==> src/rtl/channel_pkg.sv <==
// Shared helpers for channel_fifo: pointer/count/level widths and DEPTH legality.
package channel_pkg;

  // Read/write pointer width; pointers wrap naturally because DEPTH is a power of two.
  function automatic int unsigned ptr_width(input int unsigned depth);
    return (depth > 1) ? $clog2(depth) : 1;
  endfunction

  // Storage occupancy counter width, holding 0..DEPTH.
  function automatic int unsigned count_width(input int unsigned depth);
    return $clog2(depth + 1);
  endfunction

  // Level output width, holding 0..DEPTH+1 (storage plus output register).
  function automatic int unsigned level_width(input int unsigned depth);
    return $clog2(depth + 2);
  endfunction

  // DEPTH must be a power of two and at least 2.
  function automatic bit depth_legal(input int unsigned depth);
    return (depth >= 2) && ((depth & (depth - 1)) == 0);
  endfunction

endpackage

==> src/rtl/channel_fifo_mem.sv <==
// DEPTH x WIDTH storage array: synchronous write, asynchronous read, no reset on contents.
module channel_fifo_mem
  import channel_pkg::*;
#(
  parameter int unsigned WIDTH = 8,
  parameter int unsigned DEPTH = 4
) (
  input  logic                         clk,
  input  logic                         wr_en,
  input  logic [ptr_width(DEPTH)-1:0]  wr_ptr,
  input  logic [WIDTH-1:0]             wr_dat,
  input  logic [ptr_width(DEPTH)-1:0]  rd_ptr,
  output logic [WIDTH-1:0]             rd_dat
);

  logic [WIDTH-1:0] mem_q [DEPTH];

  // Write the addressed entry on an accepted store.
  always_ff @(posedge clk) begin
    if (wr_en) begin
      mem_q[wr_ptr] <= wr_dat;
    end
  end

  assign rd_dat = mem_q[rd_ptr];

endmodule

==> src/rtl/channel_fifo.sv <==
// channel_fifo: registered-handshake FIFO, DEPTH words of storage plus an output register.
// Optional feature: define CHANNEL_FIFO_BYPASS_EN to let a word go straight into the
// output register when storage is empty (latency 1 instead of 2).
module channel_fifo
  import channel_pkg::*;
#(
  parameter int unsigned WIDTH = 8,
  parameter int unsigned DEPTH = 4
) (
  input  logic                          clk,
  input  logic                          rst_n,
  input  logic [WIDTH-1:0]              in_dat,
  input  logic                          in_set,
  output logic                          in_get,
  output logic [WIDTH-1:0]              out_dat,
  output logic                          out_set,
  input  logic                          out_get,
  output logic [level_width(DEPTH)-1:0] level
);

  localparam int unsigned PtrW = ptr_width(DEPTH);
  localparam int unsigned CntW = count_width(DEPTH);
  localparam int unsigned LvlW = level_width(DEPTH);

  if (!depth_legal(DEPTH)) begin : g_depth_check
    $error("channel_fifo: DEPTH must be a power of two >= 2");
  end

  logic [PtrW-1:0]  wr_ptr_q, rd_ptr_q;
  logic [CntW-1:0]  count_q, count_d;
  logic             in_get_q, in_get_d;
  logic             out_set_q, out_set_d;
  logic [WIDTH-1:0] out_dat_q, out_dat_d;
  logic [LvlW-1:0]  level_q, level_d;
  logic [WIDTH-1:0] mem_rd_dat;
  logic             out_ready, wr_fire, rd_fire, mem_we;
`ifdef CHANNEL_FIFO_BYPASS_EN
  logic             byp_fire;
`endif

  channel_fifo_mem #(
    .WIDTH (WIDTH),
    .DEPTH (DEPTH)
  ) u_mem (
    .clk    (clk),
    .wr_en  (mem_we),
    .wr_ptr (wr_ptr_q),
    .wr_dat (in_dat),
    .rd_ptr (rd_ptr_q),
    .rd_dat (mem_rd_dat)
  );

  // Transfer decode and next-state for count, handshakes, output register and level.
  always_comb begin
    out_ready = !out_set_q || out_get;
    wr_fire   = in_set && in_get_q;
    rd_fire   = out_ready && (count_q != '0);
`ifdef CHANNEL_FIFO_BYPASS_EN
    byp_fire  = wr_fire && (count_q == '0) && out_ready;
    mem_we    = wr_fire && !byp_fire;
`else
    mem_we    = wr_fire;
`endif

    count_d = count_q;
    unique case ({mem_we, rd_fire})
      2'b10:   count_d = count_q + CntW'(1);
      2'b01:   count_d = count_q - CntW'(1);
      default: count_d = count_q;
    endcase

    out_set_d = out_set_q;
    out_dat_d = out_dat_q;
    if (rd_fire) begin
      out_set_d = 1'b1;
      out_dat_d = mem_rd_dat;
`ifdef CHANNEL_FIFO_BYPASS_EN
    end else if (byp_fire) begin
      out_set_d = 1'b1;
      out_dat_d = in_dat;
`endif
    end else if (out_ready) begin
      // Drain: out_dat keeps its last value.
      out_set_d = 1'b0;
    end

    in_get_d = (count_d != CntW'(DEPTH));
    level_d  = LvlW'(count_d) + LvlW'(out_set_d);
  end

  // State update with synchronous active-low reset.
  always_ff @(posedge clk) begin
    if (!rst_n) begin
      wr_ptr_q  <= '0;
      rd_ptr_q  <= '0;
      count_q   <= '0;
      in_get_q  <= 1'b0;
      out_set_q <= 1'b0;
      out_dat_q <= '0;
      level_q   <= '0;
    end else begin
      if (mem_we) wr_ptr_q <= wr_ptr_q + PtrW'(1);
      if (rd_fire) rd_ptr_q <= rd_ptr_q + PtrW'(1);
      count_q   <= count_d;
      in_get_q  <= in_get_d;
      out_set_q <= out_set_d;
      out_dat_q <= out_dat_d;
      level_q   <= level_d;
    end
  end

  assign in_get  = in_get_q;
  assign out_set = out_set_q;
  assign out_dat = out_dat_q;
  assign level   = level_q;

endmodule

==> config.mk <==
export PLATFORM = ihp-sg13g2
export DESIGN_NAME = channel_fifo
export DESIGN_NICKNAME = d
export VERILOG_FILES = /design/src/rtl/channel_pkg.sv /design/src/rtl/channel_fifo_mem.sv /design/src/rtl/channel_fifo.sv
export SDC_FILE = /design/constraint.sdc
export NUM_CORES = 1
export LEC_CHECK = 0
export ABC_AREA = 0
export BUFFER_PORTS_ARGS = -buffer_cell sg13g2_buf_2
export CAP_MARGIN = 25
export CORE_AREA = 20 20 120 113
export CTS_CLUSTER_SIZE = 5
export DETAILED_ROUTE_END_ITERATION = 8
export DIE_AREA = 0 0 140 133
export GPL_TIMING_DRIVEN = 0
export PLACE_DENSITY = 0.8
export SETUP_SLACK_MARGIN = 0.4
export SYNTH_ARGS = -nofsm -noshare
export SYNTH_HDL_FRONTEND = slang
export SYNTH_SLANG_ARGS = --single-unit
==> constraint.sdc <==
create_clock -name clk -period 1.03 [get_ports clk]
set_input_delay 0.2575 -clock clk [delete_from_list [all_inputs] [get_ports clk]]
set_output_delay 0.2575 -clock clk [all_outputs]
set_load 0.02 [all_outputs]
==> qor.csv, run 1 <==
metric,value,unit
postSynthCellCount,185,
area_delta_synth_final,34.8,%
multi_input_area,0.00163,mm^2
dpl.hpwl,4770,um
rows,23,
setup.worst_path.start_class,register,
worstPathMaxFanout,8,
hold_path_startpoint,rst_n,
setup_viol,0,
clk_path_buf_depth,2,
finalCritPeriodShare,0.973,
dr_wl_metal3,3220,um
clock_skew,0.00442,ns
wl,7580,um
finalSetupTns,0,ns
first_global_vias,1779,
hp-class,in2reg,
vias_per_cell,5.47,
irDropWorstVdd,6.25,mV
drv_fanout,0,
synth_largest_area_cell,dfrbpq_1,
vias,1740,
nets,326,
clk_root_buffer_cell,buf_4,
synth.area.mux_share,0.208,
cts_tree,built,
slew_viol_final,0,
routedWlPerCell,23.8,um
start_util,0.500,
grt_overflow,0,
worst_pin_slew,0.201,ns
drcViolationCount,0,
cp.required,1.13,ns
synth_area_leaders,"dfrbpq_1 (59%), mux2_1 (14%), mux4_1 (7.0%), xnor2_1 (3.0%), nand3_1 (2.5%)",
slew-limit-headroom,0.920,
place.port_buffers,24,
synth_cell_types,28,
gp_congestion,0.478,
synth-seq-cells,52,
post-place-ws,-0.217,ns
total_leakage_power,224,nW
drt_iter0_drc,139,
final_util,0.675,
crit_end,out_dat[1],
metal4_length,243,um
max_freq,997,MHz
register_area,0.00257,mm^2
finalHoldViolations,0,
gr-usage-all-layers,0.0563,
ios,25,
dieWidth,140,um
synth_xor_area_frac,0.0301,
cts_sinks,52,
status,finished clean,
synth_top_area_share,0.586,
core_region_area,0.00868,mm^2
critPathLaunch,count_q[1],
path_class,reg2reg,
antenna_found_initial,0,
syn_area,0.00434,mm^2
htreeDepth,3,
synth_comb_area_leader,multiplexers,
taps,0,
rr_endpoint,out_dat[1],
cts_made_buffers,9,
fill_cells,376,
yosys_warnings,1,
arrival,1.10,ns
dr.max_layer_used,Metal4,
dpl_cell_area,0.00502,mm^2
crit_path_end_kind,register,
fin_ws,0.0274,ns
grt_pass1_wl,11500,um
regToRegSetupSlack,0.03,ns
min_period,1.00,ns
metal2Wirelength,4120,um
clkSlewWorstSetupHoldPaths,0.05,ns
reg2reg_depth,8,
grt_setup_unrepaired,yes,
yosysSeqAreaShare,0.586,
final_layout_size_suffix_gt1_frac,0.261,
reg2reg_from,count_q[1],
die-area,0.0186,mm^2
yosys.area_share.simple,0.0948,
synth_compound_area_frac,0.0368,
die_h,133,um
drv_cap,0,
antenna_cells,0,
grt_max_degree,9,
clkLatencyLatePin,0.23,ns
cellPowerDensity,1010,mW/mm^2
firstDrtPassIters,4,
finalInstanceArea,0.00586,mm^2
synth_area_per_cell,23.5,um^2
final_antenna_net_count,0,
==> Yosys cell counts <==
master,n
nand2b_2,1
buf_4,3
inv_1,14
buf_8,1
nand2b_1,1
dfrbpq_1,52
tiehi,1
o21ai_1,11
and2_2,1
nor3_1,4
xnor2_1,9
nand2_1,1
nand4_1,2
a21oi_1,5
nor2_2,1
nand2_2,3
buf_2,2
nand3b_1,1
nand3_1,12
nor4_1,1
nor3_2,3
or2_1,1
a221oi_1,1
mux4_1,8
nor2_1,9
buf_1,3
mux2_1,33
nor2b_2,1
==> cells in the final DEF (no fill, tap or decap), drive strengths merged <==
cell type	netlist	layout
a21oi	5	5
nor2	10	10
nand3	12	12
nand2	4	4
nor2b	1	1
nand3b	1	1
tiehi	1	52
and2	1	1
nor4	1	1
xnor2	9	9
nor3	7	7
inv	14	18
dfrbpq	52	52
or2	1	1
nand2b	2	2
mux4	8	8
mux2	33	33
buf	9	87
o21ai	11	11
a221oi	1	1
nand4	2	2
==> routing by layer <==
metal   global-route usage  vias up
Metal1                   -      916
Metal2               0.148      769
Metal3              0.0855       55
Metal4                   0        0
Metal5                   0        -
==> where the power goes <==
group	internal (W)	switching, W
Clock	0.000356	0.000433
Sequential	0.00332	0.000166
Combinational	0.00101	0.000624
Total	0.00469	0.00122
==> cell families after synthesis <==
family | count (synthesis)
AOI/OAI and AO/OA | 17
xor gates and xnor gates | 9
buffers and inverters | 23
DFF | 52
muxes | 41
other | 1
and+or+nand+nor | 42
==> metrics by stage <==
stage / hold WS (ns) / total power, W / std cells
2_1_floorplan: 0.299 / 0.00437 / 236
3_5_place_dp: 0.280 / 0.00469 / 266
3_3_place_gp: 0.278 / 0.00463 / 260
6_report: 0.226 / 0.00591 / 318
4_1_cts: 0.211 / 0.00578 / 307
5_1_grt: 0.213 / 0.00614 / 318
==> worst max-delay path: stages (launching register included) <==
cell and delay, ns:
dfrbpq_1 0.18, buf_4 0.08, buf_8 0.07, nor3_2 0.10
or2_1 0.11, buf_8 0.08, buf_16 0.07, nand3_1 0.11
o21ai_1 0.07
==> worst min-delay path by stage <==
stage                        endpoint  slack, ns  cells past startpoint
CTS                        count_q[2]       0.21                      3
global route        u_mem.mem_q[1][4]       0.21                      2
finish                     count_q[2]       0.23                      3
detailed placement         out_dat[7]       0.28                      2
floorplan           u_mem.mem_q[1][0]       0.30                      1
global placement           out_dat[2]       0.28                      2
==> flip-flops by register name, indices dropped and copies added, names as in the netlist <==
name	flops
count_q	3
u_mem.mem_q	32
rd_ptr_q	2
wr_ptr_q	2
in_get	1
out_set	1
level	3
out_dat	8
==> layout make-up <==
| type | count | share of cell area |
|---|---|---|
| repair buffers | 67 | 0.150 |
| plain buffers | 9 | 0.0248 |
| flip-flops and latches | 52 | 0.439 |
| clock inverters | 4 | 0.00372 |
| clock buffers | 11 | 0.0248 |
| inverters | 14 | 0.0136 |
| multi-input cells | 109 | 0.279 |
| tie cells | 52 | 0.0645 |
==> timing repair <==
action / CTS / global route
gates resized for setup: 34 / 14
pin swaps: 18 / 8
hold buffers: 0 / 0
setup endpoints to repair: 65 / 65
endpoints found under the hold margin: 0 / 0
setup buffers: 26 / 11
Power figures use the tool's default switching activity.
==> run 2, diff against run 1 <==
--- a/config.mk
+++ b/config.mk
@@ -7,8 +7,9 @@
 export LEC_CHECK = 0
 export ABC_AREA = 0
 export BUFFER_PORTS_ARGS = -buffer_cell sg13g2_buf_2
-export CAP_MARGIN = 25
+export CAP_MARGIN = 10
 export CORE_AREA = 20 20 120 113
+export CTS_BUF_LIST = sg13g2_buf_8
 export CTS_CLUSTER_SIZE = 5
 export DETAILED_ROUTE_END_ITERATION = 8
 export DIE_AREA = 0 0 140 133
==> qor.csv, run 2 (synthesis results as in run 1) <==
metric,value,unit
stdcell_count,318,
cp.required,1.08,ns
dpl.hpwl,4770,um
final_layout_size_suffix_gt1_frac,0.270,
status,finished clean,
gr-usage-all-layers,0.0565,
taps,0,
layout_common_cells,"tiehi (52), dfrbpq_1 (38), mux2_1 (33), buf_8 (30), buf_1 (30)",
combPwrFrac,0.259,
cts_sinks,52,
setup_viol,0,
total_leakage_power,221,nW
dieWidth,140,um
min_period,0.982,ns
fin_ws,0.0482,ns
power_frac_seq,0.557,
routedWlPerCell,23.6,um
core_region_area,0.00868,mm^2
antenna_cells,0,
grt_overflow,0,
post-place-ws,-0.217,ns
largest_register_ff_count,32,
slew-limit-headroom,0.929,
setup.worst_path.start_class,register,
grt_setup_unrepaired,yes,
post-place-cells,266,
die_h,133,um
die-area,0.0186,mm^2
max_freq,1020,MHz
cts_tree,built,
wl,7500,um
hp-class,in2reg,
slowest_delay,0.18,ns
finalHoldViolations,0,
start_util,0.500,
ios,25,
nets,326,
drt_iter0_drc,115,
grt_pass1_wl,11600,um
ctsHoldBuffers,0,
vias,1725,
worstPathMaxFanout,3,
timing.hold.ws,0.289,ns
total_power,0.00627,W
crit_path_end_kind,register,
clock_skew,0.00246,ns
cellPowerDensity,1060,mW/mm^2
clkLatencyLatePin,0.17,ns
clk_path_buf_depth,2,
drv_cap,0,
final_common_cell,tiehi,
gp_congestion,0.478,
firstDrtPassIters,4,
vias_per_cell,5.42,
clkSlewWorstSetupHoldPaths,0.03,ns
drcViolationCount,0,
rows,23,
clk_root_buffer_cell,buf_8,
path_class,reg2reg,
grt_max_degree,9,
top_register,u_mem.mem_q,
crit_chain,buf_4 > buf_8 > nor3_2 > buf_2 > buf_1 > nor3_1 > xnor2_1 > nor2_1,
irDropWorstVdd,5.99,mV
antenna_found_initial,0,
final_antenna_net_count,0,
clockPowerShare,0.184,
cts_made_buffers,9,
area_delta_synth_final,36.7,%
slew_viol_final,0,
first_global_vias,1775,
p_int,0.00500,W
worst_pin_slew,0.179,ns
cpMaxStageDelayCell,dfrbpq_1,
htreeDepth,3,
finalCritPeriodShare,0.953,
place.port_buffers,24,
drv_fanout,0,
arrival,1.03,ns
sw_frac_of_total,0.203,
power.net_switching,0.00127,W
## run 2: cell types whose count changed in the layout (fill, tap and decap cells not counted), moves of 2 or more
cell | before | now
inv_1 | 16 | 18
buf_1 | 34 | 30
buf_2 | 18 | 20
buf_4 | 12 | 3
buf_8 | 21 | 30
## run 2: final cells by class
| type | instances | area (um^2) |
|---|---|---|
| multi-input cells | 109 | 1630 |
| repair buffers | 67 | 884 |
| plain buffers | 9 | 145 |
| tie cells | 52 | 377 |
| inverters | 14 | 79.8 |
| clock buffers | 9 | 212 |
| flip-flops and latches | 52 | 2570 |
| clock inverters | 6 | 32.7 |
| fillers | 371 | 2740 |
## run 2: routing by layer
| layer | wire, um | GRT usage | vias to the layer above | share of wire |
|---|---|---|---|---|
| Metal1 | - | - | 914 | - |
| Metal2 | 4080 | 0.147 | 773 | 0.54 |
| Metal3 | 3220 | 0.0867 | 38 | 0.43 |
| Metal4 | 203 | 0 | 0 | 0.027 |
| Metal5 | 0 | 0 | - | 0 |
## run 2: through the flow
| stage | utilization | TNS [ns] | area [um^2] |
|---|---|---|---|
| 6_report | 0.684 | 0 | 5940 |
| 5_1_grt | 0.684 | 0 | 5940 |
| 4_1_cts | 0.663 | 0 | 5760 |
| 3_5_place_dp | 0.578 | -5.76 | 5020 |
| 3_3_place_gp | 0.573 | -4.19 | 4980 |
| 2_1_floorplan | - | 0 | 4760 |
## run 2: power by group through the flow
stage,registers (W),clock network (W),logic [W]
6_report,0.00350,0.00115,0.00162
2_1_floorplan,0.00350,0,0.000871
3_5_place_dp,0.00349,0,0.00120
3_3_place_gp,0.00347,0,0.00116
5_1_grt,0.00353,0.00125,0.00173
4_1_cts,0.00349,0.00117,0.00151
## run 2: what timing repair did
action	in CTS	in global routing
pin swaps	18	12
setup buffers	26	11
gates resized for setup	36	15
endpoints found under the setup margin	65	65
## run 2: path summary, 6_finish.rpt
path / cells past startpoint / start / slack, ns / to
worst max-delay path: 8 / count_q[1] / 0.05 / rd_ptr_q[1]
worst min-delay path: 3 / rst_n / 0.29 / count_q[2]
worst max register to register: 8 / count_q[1] / 0.05 / rd_ptr_q[1]
worst min register to register: 1 / u_mem.mem_q[0][3] / 0.32 / u_mem.mem_q[0][3]
## run 2: critical path: cells and delay by family, from the launching register on
family / cells / cell delay [ns]
xor gates and xnor gates: 1 / 0.14
and+or+nand+nor: 3 / 0.24
buffers and inverters: 4 / 0.31
DFF: 1 / 0.18
